--- src/rtl/sound_sequencer_if.sv ---
// Event inputs and tone-control outputs for the sound sequencer.
// The master side raises the push/speed events and the mute level; the slave
// side (the sequencer) drives sound select, audible gate and busy.
interface sound_sequencer_if;
  logic       push_right;
  logic       push_left;
  logic       speed_round;
  logic       mute;
  logic [1:0] soundType;
  logic       sound_on;
  logic       busy;

  modport master (
    output push_right,
    output push_left,
    output speed_round,
    output mute,
    input  soundType,
    input  sound_on,
    input  busy
  );

  modport slave (
    input  push_right,
    input  push_left,
    input  speed_round,
    input  mute,
    output soundType,
    output sound_on,
    output busy
  );
endinterface

--- src/rtl/sound_sequencer.sv ---
// Game sound sequencer: turns push / speed-round pulses into timed tones
// followed by a silent gap, with a single-entry pending slot so that one
// event arriving mid-tone is played right after the gap.
//
// state | meaning
// IDLE  | silent, waiting for an event
// PLAY  | tone audible, counter runs TONE_CYCLES
// GAP   | silent gap, counter runs GAP_CYCLES; launches pending at expiry
module sound_sequencer #(
  parameter int unsigned TONE_CYCLES = 10000000,
  parameter int unsigned GAP_CYCLES  = 2000000
) (
  input  logic             clk,
  input  logic             rst,
  sound_sequencer_if.slave bus
);

  localparam logic [1:0]  CODE_RIGHT = 2'd0;
  localparam logic [1:0]  CODE_LEFT  = 2'd1;
  localparam logic [1:0]  CODE_SPEED = 2'd2;
  // Counter holds "cycles remaining minus one", so a state lasts LOAD+1 cycles.
  localparam logic [23:0] TONE_LOAD  = 24'(TONE_CYCLES - 1);
  localparam logic [23:0] GAP_LOAD   = 24'(GAP_CYCLES - 1);

  typedef enum logic [1:0] {
    IDLE = 2'd0,
    PLAY = 2'd1,
    GAP  = 2'd2
  } state_t;

  state_t      state_q, state_d;
  logic [23:0] cnt_q, cnt_d;
  logic        pend_v_q, pend_v_d;
  logic [1:0]  pend_c_q, pend_c_d;
  logic [1:0]  type_q, type_d;
  logic        sound_on_q, sound_on_d;
  logic        busy_q, busy_d;

  logic        ev_valid;
  logic [1:0]  ev_code;
  logic        ev_wins;

  // Priority rank of a sound code: speed > right > left.
  function automatic logic [1:0] rank(input logic [1:0] code);
    case (code)
      CODE_SPEED: rank = 2'd2;
      CODE_RIGHT: rank = 2'd1;
      default:    rank = 2'd0;
    endcase
  endfunction

  // Reduce simultaneous events to the highest-priority one and decide
  // whether it beats the pending entry (ties replace it).
  always_comb begin
    ev_valid = bus.speed_round | bus.push_right | bus.push_left;
    if (bus.speed_round)     ev_code = CODE_SPEED;
    else if (bus.push_right) ev_code = CODE_RIGHT;
    else                     ev_code = CODE_LEFT;
    ev_wins = ev_valid && (!pend_v_q || (rank(ev_code) >= rank(pend_c_q)));
  end

  // Next-state, counter, pending slot and registered-output values.
  always_comb begin
    state_d  = state_q;
    cnt_d    = cnt_q;
    pend_v_d = pend_v_q;
    pend_c_d = pend_c_q;
    type_d   = type_q;

    if (bus.mute) begin
      state_d  = IDLE;
      cnt_d    = '0;
      pend_v_d = 1'b0;
    end else begin
      case (state_q)
        IDLE: begin
          if (ev_valid) begin
            state_d = PLAY;
            cnt_d   = TONE_LOAD;
            type_d  = ev_code;
          end
        end
        PLAY: begin
          if (ev_wins) begin
            pend_v_d = 1'b1;
            pend_c_d = ev_code;
          end
          if (cnt_q == '0) begin
            state_d = GAP;
            cnt_d   = GAP_LOAD;
          end else begin
            cnt_d = cnt_q - 24'd1;
          end
        end
        GAP: begin
          if (cnt_q == '0) begin
            // Launch candidate is the winner of pending vs this cycle's event.
            if (ev_wins) begin
              state_d = PLAY;
              cnt_d   = TONE_LOAD;
              type_d  = ev_code;
            end else if (pend_v_q) begin
              state_d = PLAY;
              cnt_d   = TONE_LOAD;
              type_d  = pend_c_q;
            end else begin
              state_d = IDLE;
            end
            pend_v_d = 1'b0;
          end else begin
            if (ev_wins) begin
              pend_v_d = 1'b1;
              pend_c_d = ev_code;
            end
            cnt_d = cnt_q - 24'd1;
          end
        end
        default: begin
          state_d  = IDLE;
          cnt_d    = '0;
          pend_v_d = 1'b0;
        end
      endcase
    end

    sound_on_d = (state_d == PLAY);
    busy_d     = (state_d != IDLE) || pend_v_d;
  end

  // State and output registers with asynchronous reset.
  always_ff @(posedge clk or posedge rst) begin
    if (rst) begin
      state_q    <= IDLE;
      cnt_q      <= '0;
      pend_v_q   <= 1'b0;
      pend_c_q   <= CODE_RIGHT;
      type_q     <= CODE_RIGHT;
      sound_on_q <= 1'b0;
      busy_q     <= 1'b0;
    end else begin
      state_q    <= state_d;
      cnt_q      <= cnt_d;
      pend_v_q   <= pend_v_d;
      pend_c_q   <= pend_c_d;
      type_q     <= type_d;
      sound_on_q <= sound_on_d;
      busy_q     <= busy_d;
    end
  end

  assign bus.soundType = type_q;
  assign bus.sound_on  = sound_on_q;
  assign bus.busy      = busy_q;

endmodule

--- src/flat_wrapper.sv ---
// flat-port wrapper written by rule: the top's interface ports become plain ports
module sound_sequencer_flat 
#(
  parameter int unsigned TONE_CYCLES = 10000000,
  parameter int unsigned GAP_CYCLES  = 2000000
)
  (clk, rst, bus_push_right, bus_push_left, bus_speed_round, bus_mute, bus_soundType, bus_sound_on, bus_busy);
  sound_sequencer_if bus_i ();
  input  logic clk;
  input  logic rst;
  input wire logic [$bits(bus_i.push_right)-1:0] bus_push_right;
  input wire logic [$bits(bus_i.push_left)-1:0] bus_push_left;
  input wire logic [$bits(bus_i.speed_round)-1:0] bus_speed_round;
  input wire logic [$bits(bus_i.mute)-1:0] bus_mute;
  output wire logic [$bits(bus_i.soundType)-1:0] bus_soundType;
  output wire logic [$bits(bus_i.sound_on)-1:0] bus_sound_on;
  output wire logic [$bits(bus_i.busy)-1:0] bus_busy;
  assign bus_i.push_right = bus_push_right;
  assign bus_i.push_left = bus_push_left;
  assign bus_i.speed_round = bus_speed_round;
  assign bus_i.mute = bus_mute;
  assign bus_soundType = bus_i.soundType;
  assign bus_sound_on = bus_i.sound_on;
  assign bus_busy = bus_i.busy;
  sound_sequencer #(.TONE_CYCLES(TONE_CYCLES), .GAP_CYCLES(GAP_CYCLES)) u_core (.clk(clk), .rst(rst), .bus(bus_i));
endmodule
--- config.mk ---
export PLATFORM = ihp-sg13g2
export DESIGN_NAME = sound_sequencer_flat
export DESIGN_NICKNAME = d
export VERILOG_FILES = /design/src/rtl/sound_sequencer_if.sv /design/src/rtl/sound_sequencer.sv /design/src/flat_wrapper.sv
export SDC_FILE = /design/constraint.sdc
export NUM_CORES = 1
export LEC_CHECK = 0
export BUFFER_PORTS_ARGS = -buffer_cell sg13g2_buf_4
export CAP_MARGIN = 20
export CORE_MARGIN = 20
export CORE_UTILIZATION = 40
export DETAILED_ROUTE_END_ITERATION = 8
export PLACE_DENSITY = 0.59
export SLEW_MARGIN = 20
export SYNTH_ARGS = -nofsm -noshare
export SYNTH_HDL_FRONTEND = slang
export SYNTH_SLANG_ARGS = --single-unit
--- constraint.sdc ---
create_clock -name clk -period 3.6 [get_ports clk]
set_input_delay 0.72 -clock clk [delete_from_list [all_inputs] [get_ports clk]]
set_output_delay 0.72 -clock clk [all_outputs]
set_load 0.05 [all_outputs]
==> summary.md, run 1 <==
| Metric | Value |
|---|---|
| Outcome | finished clean |
| N_diodes | 0 |
| Clock Path Buffers | 2 |
| CTS H-tree lvls | 3 |
| Layout cell share with drive strength beyond 1 | 0.105 |
| Syn Inst Count | between 200 and 250 |
| Net Count, Synth | 251 |
| CP delay by family, top | compound AO/OA/AOI/OAI gates |
| Placed cell area | roughly 3900 sq um |
| PD cells | ~230 nW/um^2 |
| Pins over their fanout limit | 0 |
| Clock Latency Late Sink | 0.23 ns |
| Layout area overhead | 6.75% |
| Peak per-stage delay on the critical path | ~0.26 ns |
| CP arrival | 1.86 ns |
| Fmax | approximately 570 MHz |
| Worst path cell trace | buf_1 -> buf_1 -> nand2b_1 -> a21oi_1 -> buf_1 -> o21ai_1 -> a21oi_1 -> a21o_1 |
| YS warnings | 1 |
| P_leak | 307 nW |
| Slew @ Worst Pin | 0.384 ns |
| Vias/cell | around 7.3 |
| Cts bufs inserted | 9 |
| Area of the die | 18,700 sq um |
| Row Count | 24 |
| Post_cts resized | 0 |
| Leading cell type in the layout, fill and taps excluded | dfrbpq_1 |
| Max cap viols | 0 |
| Initial Utilization | 0.427 |
| CP Buf/Inv Count | 3 |
| Setup CP Type | flip-flop to flip-flop |
| CTS Hold Buffers Added | 0 |
| Die H | around 140 um |
| Core Region | roughly 9000 sq um |
| Final nets | around 280 |
| Design area | ~4000 sq um |
| GP Congestion | about 0.46 |
| Synthesized cell area | about 3700 sq um |
| Syn avg cell area | 15.3 sq um |
| Crit end category | flip-flop |
| Post-layout min period | around 1.7 ns |
| Global route overflow | 0 |
| Post-DP HPWL | 5380 um |
| Most frequent cells in the layout | 32 x dfrbpq_1, 19 x inv_1, 19 x o21ai_1 |
| Flops & latches, synth | 32 |
| HP Class | flip-flop to flip-flop |
| Port bufs | 9 |
| Routed WL | slightly above 7000 um |
| Count of cell types in the netlist | 32 |
| Vias in the first global route | between 1,500 and 2,000 |
| Pin count of the biggest net entering global routing | 9 |
| First-pass GRT wire length | 11,700 um |
| CTS tree | done |
| Post-CTS setup buffers | 0 |
| Iter 0 DRT Violations | approximately 70 |
| Critical path required time | 3.71 ns |
| Total track usage | 0.0571 |
| Post-DR wirelength/cell | 27.0 um |
| CP max stage cell | a21oi_1 |
| Unrepaired setup endpoints after global routing | false |
| # clock sinks | 32 |
| Final setup fails | 0 |
| Fin. Hold Viols | 0 |
| Worst Skew | 0.00591 ns |
| Taps Inserted | 0 |
| Final slew viol count | 0 |
| Root Buffer | buf_4 |
| Period utilization | 0.485 |
| Crit path top cell by count | buf_1 |
| Pre-Repair DR Iteration Count | 4 |
| Total number of vias | slightly below 2,000 |
| Post-synthesis sequential area ratio | 0.419 |
| Total Neg Setup Slack | 0 ns |
| DIE WIDTH | 137 um |
| Max FO, Critical Path | 7 |
| CP Launch Type | flip-flop |
| Initial antenna violation count | 0 |
| Final ANT Viol Nets | 0 |
| Drc violations | 0 |
| Slew headroom | 0.847 |
| Number of I/O pins | 10 |
| Maximum VDD drop | roughly 4.6 mV |
| Clock transition at path regs | around 0.040 ns |
-- report_power, final --
part,switching [mW],internal [mW]
Clock,0.0826,0.0912
Sequential,0.0278,0.534
Combinational,0.108,0.0678
-- state kept, by name, indices dropped and copies added (netlist names) --
| signal | count |
|---|---|
| u_core.cnt_q | 24 |
| u_core.bus.soundType | 2 |
| u_core.pend_c_q | 2 |
| u_core.state_q | 2 |
| u_core.bus.busy | 1 |
| u_core.pend_v_q | 1 |
-- kinds of logic (layout without fill, tap and decap cells) --
family,count (synthesis),count (layout),share of synthesized area
buffers and inverters,31,53,0.0612
and+or+nand+nor,107,107,0.292
DFF,32,32,0.419
AOI/OAI and AO/OA,72,72,0.213
muxes,3,3,0.0146
-- path summary, 6_finish.rpt --
check | cells after the start | slack (ns) | end | start
worst max register to register | 8 | 1.85 | u_core.cnt_q[21]$_DFFE_PP0P_ | u_core.state_q[0]$_DFF_PP0_
worst min register to register | 2 | 0.31 | u_core.cnt_q[16]$_DFFE_PP0P_ | u_core.cnt_q[16]$_DFFE_PP0P_
worst max-delay path | 8 | 1.85 | u_core.cnt_q[21]$_DFFE_PP0P_ | u_core.state_q[0]$_DFF_PP0_
worst min-delay path | 2 | 0.31 | u_core.cnt_q[16]$_DFFE_PP0P_ | u_core.cnt_q[16]$_DFFE_PP0P_
min in group asynchronous | 2 | 0.81 | u_core.cnt_q[18]$_DFFE_PP0P_ | rst
max in group asynchronous | 4 | 2.33 | u_core.state_q[0]$_DFF_PP0_ | rst
-- worst register-to-register path: stages, from the launching register on --
cell	delay (ns)
dfrbpq_1	0.20
buf_1	0.16
buf_1	0.18
nand2b_1	0.16
a21oi_1	0.26
buf_1	0.23
o21ai_1	0.24
a21oi_1	0.12
a21o_1	0.09
-- Yosys cell counts, drive strengths merged --
library cell,count,area [sq um]
and4,1,14.5
a221oi,11,160
or3,5,63.5
inv,19,103
nor2b,4,36.3
nand3,13,118
mux2,3,54.4
o21ai,19,172
nor3,12,116
nor2,16,123
buf,12,125
a21oi,17,165
or4,8,116
and3,2,25.4
nand4,6,65.3
a21o,14,178
dfrbpq,32,1570
a22oi,11,119
and2,2,18.1
nand3b,1,12.7
nor4,12,174
nand2b,8,72.6
nand2,11,79.8
or2,6,56.2
-- final cells by class --
| cell class | instances | area (sq um) |
|---|---|---|
| flip-flops and latches | 32 | 1570 |
| multi-input cells | 182 | 1940 |
| clock buffers | 9 | 131 |
| repair buffers | 25 | 247 |
| fillers | 560 | 4760 |
| inverters | 19 | 103 |
-- per-stage QoR --
stage,hold WS (ns),power (mW),setup WS (ns),cells,util
after CTS,0.309,0.916,1.87,267,0.456
final,0.308,0.912,1.85,267,0.456
after global placement,0.285,0.741,1.75,258,0.441
after global routing,0.329,0.957,1.71,267,0.456
after detailed placement,0.297,0.741,1.78,258,0.441
after floorplan,0.276,0.696,2.00,245,-
-- per-layer routing --
layer / routed length, um / global-route usage / vias up
Metal1: - / - / 982
Metal2: 3450 / 0.124 / 945
Metal3: 3560 / 0.106 / 32
Metal4: 166 / 0 / 3
Metal5: 31 / 0 / -
Power figures use the tool's default switching activity.
==> run 2: changes to the inputs <==
- PLACE_DENSITY: 0.59 -> 0.61
- clock period: 3.6 -> 1.5 ns (I/O delays scaled with it)
==> summary.md, run 2 (synthesized netlist as in run 1, its figures left out) <==
| Metric | Value |
|---|---|
| Outcome | finished clean (unchanged) |
| Maximum VDD drop | 3.26 mV (was 4.59 mV) |
| N_diodes | 0 (unchanged) |
| Post-DP HPWL | 5840 um (was 5380 um) |
| Area of the die | 18,700 sq um (unchanged) |
| Port bufs | 9 (unchanged) |
| CTS H-tree lvls | 3 (unchanged) |
| Layout area overhead | 11.5% (was 6.75%) |
| Inst Count DP | 280 (was 258) |
| Number of I/O pins | 10 (unchanged) |
| Total number of vias | 2,000 (was 1,962) |
| Root Buffer | buf_4 (unchanged) |
| Worst Skew | 0.00864 ns (was 0.00591 ns) |
| R2R setup slack | 0.09 ns (was 1.85 ns) |
| Taps Inserted | 0 (unchanged) |
| CTS Hold Buffers Added | 0 (unchanged) |
| WL Metal4 | 189 um (was 166 um) |
| Total Neg Setup Slack | 0 ns (unchanged) |
| GP Congestion | 0.478 (was 0.461) |
| Fillers | 528 (was 560) |
| DIE WIDTH | 137 um (unchanged) |
| Slew headroom | 0.868 (was 0.847) |
| CP arrival | 1.49 ns (was 1.86 ns) |
| Fin. Hold Viols | 0 (unchanged) |
| Largest Register | u_core.cnt_q (unchanged) |
| Core Region | 8750 sq um (unchanged) |
| Setup CP Type | flip-flop to flip-flop (unchanged) |
| Worst Reg-to-Reg Cells | 6 (was 8) |
| Finished Layout Cells | 289 (was 267) |
| Slew @ Worst Pin | 0.330 ns (was 0.384 ns) |
| HP Class | primary input to flip-flop (was flip-flop to flip-flop) |
| Vias/cell | 6.92 (was 7.35) |
| CTS tree | done (unchanged) |
| Global route overflow | 0 (unchanged) |
| PD cells | 535 nW/um^2 (was 228 nW/um^2) |
| Critical path required time | 1.58 ns (was 3.71 ns) |
| Vias in the first global route | 2,025 (was 1,932) |
| Max cap viols | 0 (unchanged) |
| Worst hold path depth | 2 (unchanged) |
| Crit end category | flip-flop (unchanged) |
| First-pass GRT wire length | 12,400 um (was 11,700 um) |
| Number of flip-flops under the largest register name | 24 (unchanged) |
| Post-layout min period | 1.41 ns (was 1.75 ns) |
| Unrepaired setup endpoints after global routing | false (unchanged) |
| Pre-Repair DR Iteration Count | 4 (unchanged) |
| CP Launch Type | flip-flop (unchanged) |
| Die H | 137 um (unchanged) |
| Max FO, Critical Path | 7 (unchanged) |
| Final slew viol count | 0 (unchanged) |
| Initial antenna violation count | 0 (unchanged) |
| Post_cts resized | 0 (unchanged) |
| Clock transition at path regs | 0.04 ns (about the same) |
| WL Metal2 | 3910 um (was 3450 um) |
| Pin count of the biggest net entering global routing | 9 (unchanged) |
| Leading cell type in the layout, fill and taps excluded | buf_1 (was dfrbpq_1) |
| # clock sinks | 32 (unchanged) |
| P_leak | 303 nW (was 307 nW) |
| Post-CTS setup buffers | 0 (unchanged) |
| Post-DR wirelength/cell | 26.6 um (was 27.0 um) |
| Period utilization | 0.938 (was 0.485) |
| Row Count | 24 (unchanged) |
| Placed cell area | 4020 sq um (was 3860 sq um) |
| Layout cell share with drive strength beyond 1 | 0.111 (was 0.105) |
| Initial Utilization | 0.427 (unchanged) |
| Design area | 4170 sq um (was 3990 sq um) |
| Final nets | 297 (was 275) |
| Iter 0 DRT Violations | 137 (was 72) |
| Final ANT Viol Nets | 0 (unchanged) |
| Final setup fails | 0 (unchanged) |
| Cts bufs inserted | 9 (unchanged) |
| Routed WL | 7700 um (was 7220 um) |
| Pins over their fanout limit | 0 (unchanged) |
| Most frequent cells in the layout | 35 x buf_1, 32 x dfrbpq_1, 19 x inv_1, 19 x o21ai_1, 18 x buf_4 (was 32 x dfrbpq_1, 19 x inv_1, 19 x o21ai_1) |
| Clock Latency Late Sink | 0.23 ns (about the same) |
| Metal3 WL post-DR | 3610 um (was 3560 um) |
| Total track usage | 0.0613 (was 0.0571) |
| Fmax | 711 MHz (was 573 MHz) |
| Clock Path Buffers | 2 (unchanged) |
| Drc violations | 0 (unchanged) |
-- run 2: cell types whose count changed in the layout (fill, tap and decap cells not counted) --
cell | before | now
buf_1 | 16 | 35
nor4_2 | 4 | 5
nor4_1 | 8 | 7
buf_2 | 0 | 3
-- run 2: final timing paths --
| check | from | end |
|---|---|---|
| setup / recovery | u_core.cnt_q[1]$_DFFE_PP0P_ | u_core.cnt_q[2]$_DFFE_PP0P_ |
| hold / removal | bus_mute | u_core.pend_v_q$_DFF_PP0_ |
| setup reg to reg | u_core.cnt_q[1]$_DFFE_PP0P_ | u_core.cnt_q[2]$_DFFE_PP0P_ |
| hold reg to reg | u_core.pend_c_q[0]$_DFFE_PP0P_ | u_core.pend_c_q[0]$_DFFE_PP0P_ |
| max in group asynchronous | rst | u_core.cnt_q[10]$_DFFE_PP0P_ |
| min in group asynchronous | rst | u_core.cnt_q[19]$_DFFE_PP0P_ |
-- run 2: metal layers --
layer,part of all wire,track usage,up-vias
Metal2,0.51,0.146,932
Metal3,0.47,0.104,40
Metal5,0,0,-
Metal4,0.025,0,0
Metal1,-,-,1028
-- run 2: final cells by class --
cell class	instances	area (sq um)	share of cell area
inverters	19	103	0.0248
clock buffers	9	131	0.0314
flip-flops and latches	32	1570	0.376
multi-input cells	182	1950	0.469
repair buffers	47	412	0.0989
-- run 2: power by group --
| part | total [mW] | switching (mW) | internal (mW) |
|---|---|---|---|
| combinational | 0.461 | 0.282 | 0.179 |
| sequential | 1.35 | 0.0646 | 1.28 |
| clock | 0.423 | 0.203 | 0.219 |
| total | 2.23 | 0.550 | 1.68 |
-- run 2: worst max-delay path: stages, from the launching register on --
cell      delay [ns]
dfrbpq_1        0.21
or4_1           0.33
or4_1           0.24
nor2_2          0.09
a21oi_2         0.07
buf_1           0.16
a221oi_1        0.16
-- run 2: through the flow --
stage / hold WS (ns) / total power [mW] / setup slack, ns / util
2_1_floorplan: 0.276 / 1.67 / 0.216 / -
3_3_place_gp: 0.297 / 1.81 / 0.116 / 0.460
3_5_place_dp: 0.308 / 1.81 / 0.0795 / 0.460
4_1_cts: 0.216 / 2.23 / 0.0334 / 0.475
5_1_grt: 0.216 / 2.33 / 0.0155 / 0.476
6_report: 0.231 / 2.23 / 0.0932 / 0.476
==> run 3: changes to the inputs <==
- PLACE_DENSITY: 0.61 -> unset
==> summary.md, run 3 (synthesized netlist as in run 1, its figures left out) <==
| Metric | Value |
|---|---|
| Outcome | finished clean (unchanged) |
| Post-layout min period | 1.44 ns (was 1.41 ns) |
| Routed WL | 7680 um (was 7700 um) |
| DIE WIDTH | 137 um (unchanged) |
| Max layer used | Metal4 (unchanged) |
| Vias/cell | 7.07 (was 6.92) |
| CTS Hold Buffers Added | 0 (unchanged) |
| Row Count | 24 (unchanged) |
| CP Launch Type | flip-flop (unchanged) |
| Taps Inserted | 0 (unchanged) |
| Initial antenna violation count | 0 (unchanged) |
| Total chip power | 2.23 mW (about the same) |
| Maximum VDD drop | 5.52 mV (was 3.26 mV) |
| CTS tree | done (unchanged) |
| Global route overflow | 0 (unchanged) |
| # clock sinks | 32 (unchanged) |
| Clock Latency Late Sink | 0.23 ns (about the same) |
| Total track usage | 0.0603 (was 0.0613) |
| P_leak | 301 nW (was 303 nW) |
| Fmax | 696 MHz (was 711 MHz) |
| Slew @ Worst Pin | 0.322 ns (was 0.330 ns) |
| Leading cell type in the layout, fill and taps excluded | buf_1 (unchanged) |
| Metal3 WL post-DR | 3670 um (was 3610 um) |
| Drc violations | 0 (unchanged) |
| Port bufs | 9 (unchanged) |
| Cts bufs inserted | 9 (unchanged) |
| Total number of vias | 2,049 (was 2,000) |
| Slew headroom | 0.872 (was 0.868) |
| Setup CP Type | flip-flop to flip-flop (unchanged) |
| CP arrival | 1.55 ns (was 1.49 ns) |
| Vias in the first global route | 1,998 (was 2,025) |
| GP Congestion | 0.461 (was 0.478) |
| Max FO, Critical Path | 8 (was 7) |
| PD cells | 533 nW/um^2 (was 535 nW/um^2) |
| Period utilization | 0.957 (was 0.938) |
| WL Metal4 | 307 um (was 189 um) |
| Post-DP HPWL | 5750 um (was 5840 um) |
| N_diodes | 0 (unchanged) |
| Number of I/O pins | 10 (unchanged) |
| Crit end category | flip-flop (unchanged) |
| Final ANT Viol Nets | 0 (unchanged) |
| WL Metal2 | 3710 um (was 3910 um) |
| Post-DR wirelength/cell | 26.5 um (was 26.6 um) |
| Critical path required time | 1.61 ns (was 1.58 ns) |
| Iter 0 DRT Violations | 132 (was 137) |
| Pin count of the biggest net entering global routing | 9 (unchanged) |
| Layout area overhead | 12.0% (was 11.5%) |
| Largest Register | u_core.cnt_q (unchanged) |
| Root Buffer | buf_4 (unchanged) |
| HP Class | flip-flop to flip-flop (was primary input to flip-flop) |
| Area of the die | 18,700 sq um (unchanged) |
| Place WS | 0.0662 ns (was 0.0795 ns) |
| Max cap viols | 0 (unchanged) |
| Most frequent cells in the layout | 37 x buf_1, 32 x dfrbpq_1, 19 x inv_1, 19 x o21ai_1, 18 x buf_4 (was 35 x buf_1, 32 x dfrbpq_1, 19 x inv_1, 19 x o21ai_1, 18 x buf_4) |
| Core Region | 8750 sq um (unchanged) |
| Number of flip-flops under the largest register name | 24 (unchanged) |
| First-pass GRT wire length | 12,300 um (was 12,400 um) |
| Die H | 137 um (unchanged) |
| Final nets | 298 (was 297) |
| Worst Skew | 0.00614 ns (was 0.00864 ns) |
| Clock transition at path regs | 0.04 ns (about the same) |
| Initial Utilization | 0.427 (unchanged) |
| CTS H-tree lvls | 3 (unchanged) |
| Pre-Repair DR Iteration Count | 4 (unchanged) |
| Setup WS post-layout | 0.0641 ns (was 0.0932 ns) |
| Total Neg Setup Slack | 0 ns (unchanged) |
| Final setup fails | 0 (unchanged) |
| Clock Path Buffers | 2 (unchanged) |
| Final slew viol count | 0 (unchanged) |
| Pins over their fanout limit | 0 (unchanged) |
| Layout cell share with drive strength beyond 1 | 0.117 (was 0.111) |
| Fin. Hold Viols | 0 (unchanged) |
run 3: worst max-delay path: stages, from the launching register on:
cell and delay (ns):
dfrbpq_1 0.23, or4_1 0.32, nor4_2 0.21, a21oi_2 0.15
nor2_2 0.12, buf_2 0.16, a21o_1 0.12
run 3: area by class of cell:
cell class | count | area (sq um)
Inverter | 19 | 103
Timing Repair Buffer | 48 | 417
Sequential cell | 32 | 1570
Clock buffer | 9 | 131
Multi-Input combinational cell | 182 | 1970
Fill cell | 539 | 4570
run 3: worst paths after layout:
check / from / end / slack, ns / depth (start not counted)
min in group asynchronous: rst / u_core.cnt_q[21]$_DFFE_PP0P_ / 0.39 / 2
worst min register to register: u_core.cnt_q[16]$_DFFE_PP0P_ / u_core.cnt_q[16]$_DFFE_PP0P_ / 0.31 / 2
worst min-delay path: u_core.cnt_q[16]$_DFFE_PP0P_ / u_core.cnt_q[16]$_DFFE_PP0P_ / 0.31 / 2
worst max register to register: u_core.cnt_q[2]$_DFFE_PP0P_ / u_core.cnt_q[11]$_DFFE_PP0P_ / 0.06 / 6
worst max-delay path: u_core.cnt_q[2]$_DFFE_PP0P_ / u_core.cnt_q[11]$_DFFE_PP0P_ / 0.06 / 6
max in group asynchronous: rst / u_core.cnt_q[16]$_DFFE_PP0P_ / 0.79 / 3
run 3: per-stage QoR:
stage / cells / hold WS (ns) / area (sq um) / util
after global routing: 290 / 0.322 / 4190 / 0.478
after CTS: 289 / 0.308 / 4150 / 0.474
after global placement: 280 / 0.290 / 4020 / 0.459
after detailed placement: 280 / 0.295 / 4020 / 0.459
after floorplan: 245 / 0.276 / 3740 / -
final: 290 / 0.306 / 4190 / 0.478
run 3: layer usage:
| layer | vias up | GRT usage |
|---|---|---|
| Metal1 | 1029 | - |
| Metal2 | 950 | 0.142 |
| Metal3 | 70 | 0.103 |
| Metal4 | 0 | 0 |
| Metal5 | - | 0 |
run 3: power breakdown:
part | switching [mW] | internal, mW
clock network | 0.200 | 0.219
registers | 0.0620 | 1.28
logic | 0.284 | 0.183
total | 0.546 | 1.68
run 3: timing repair:
action / in CTS / in global routing
setup buffers: 0 / 1
resized for setup: 0 / 5
setup endpoints to repair: 0 / 18
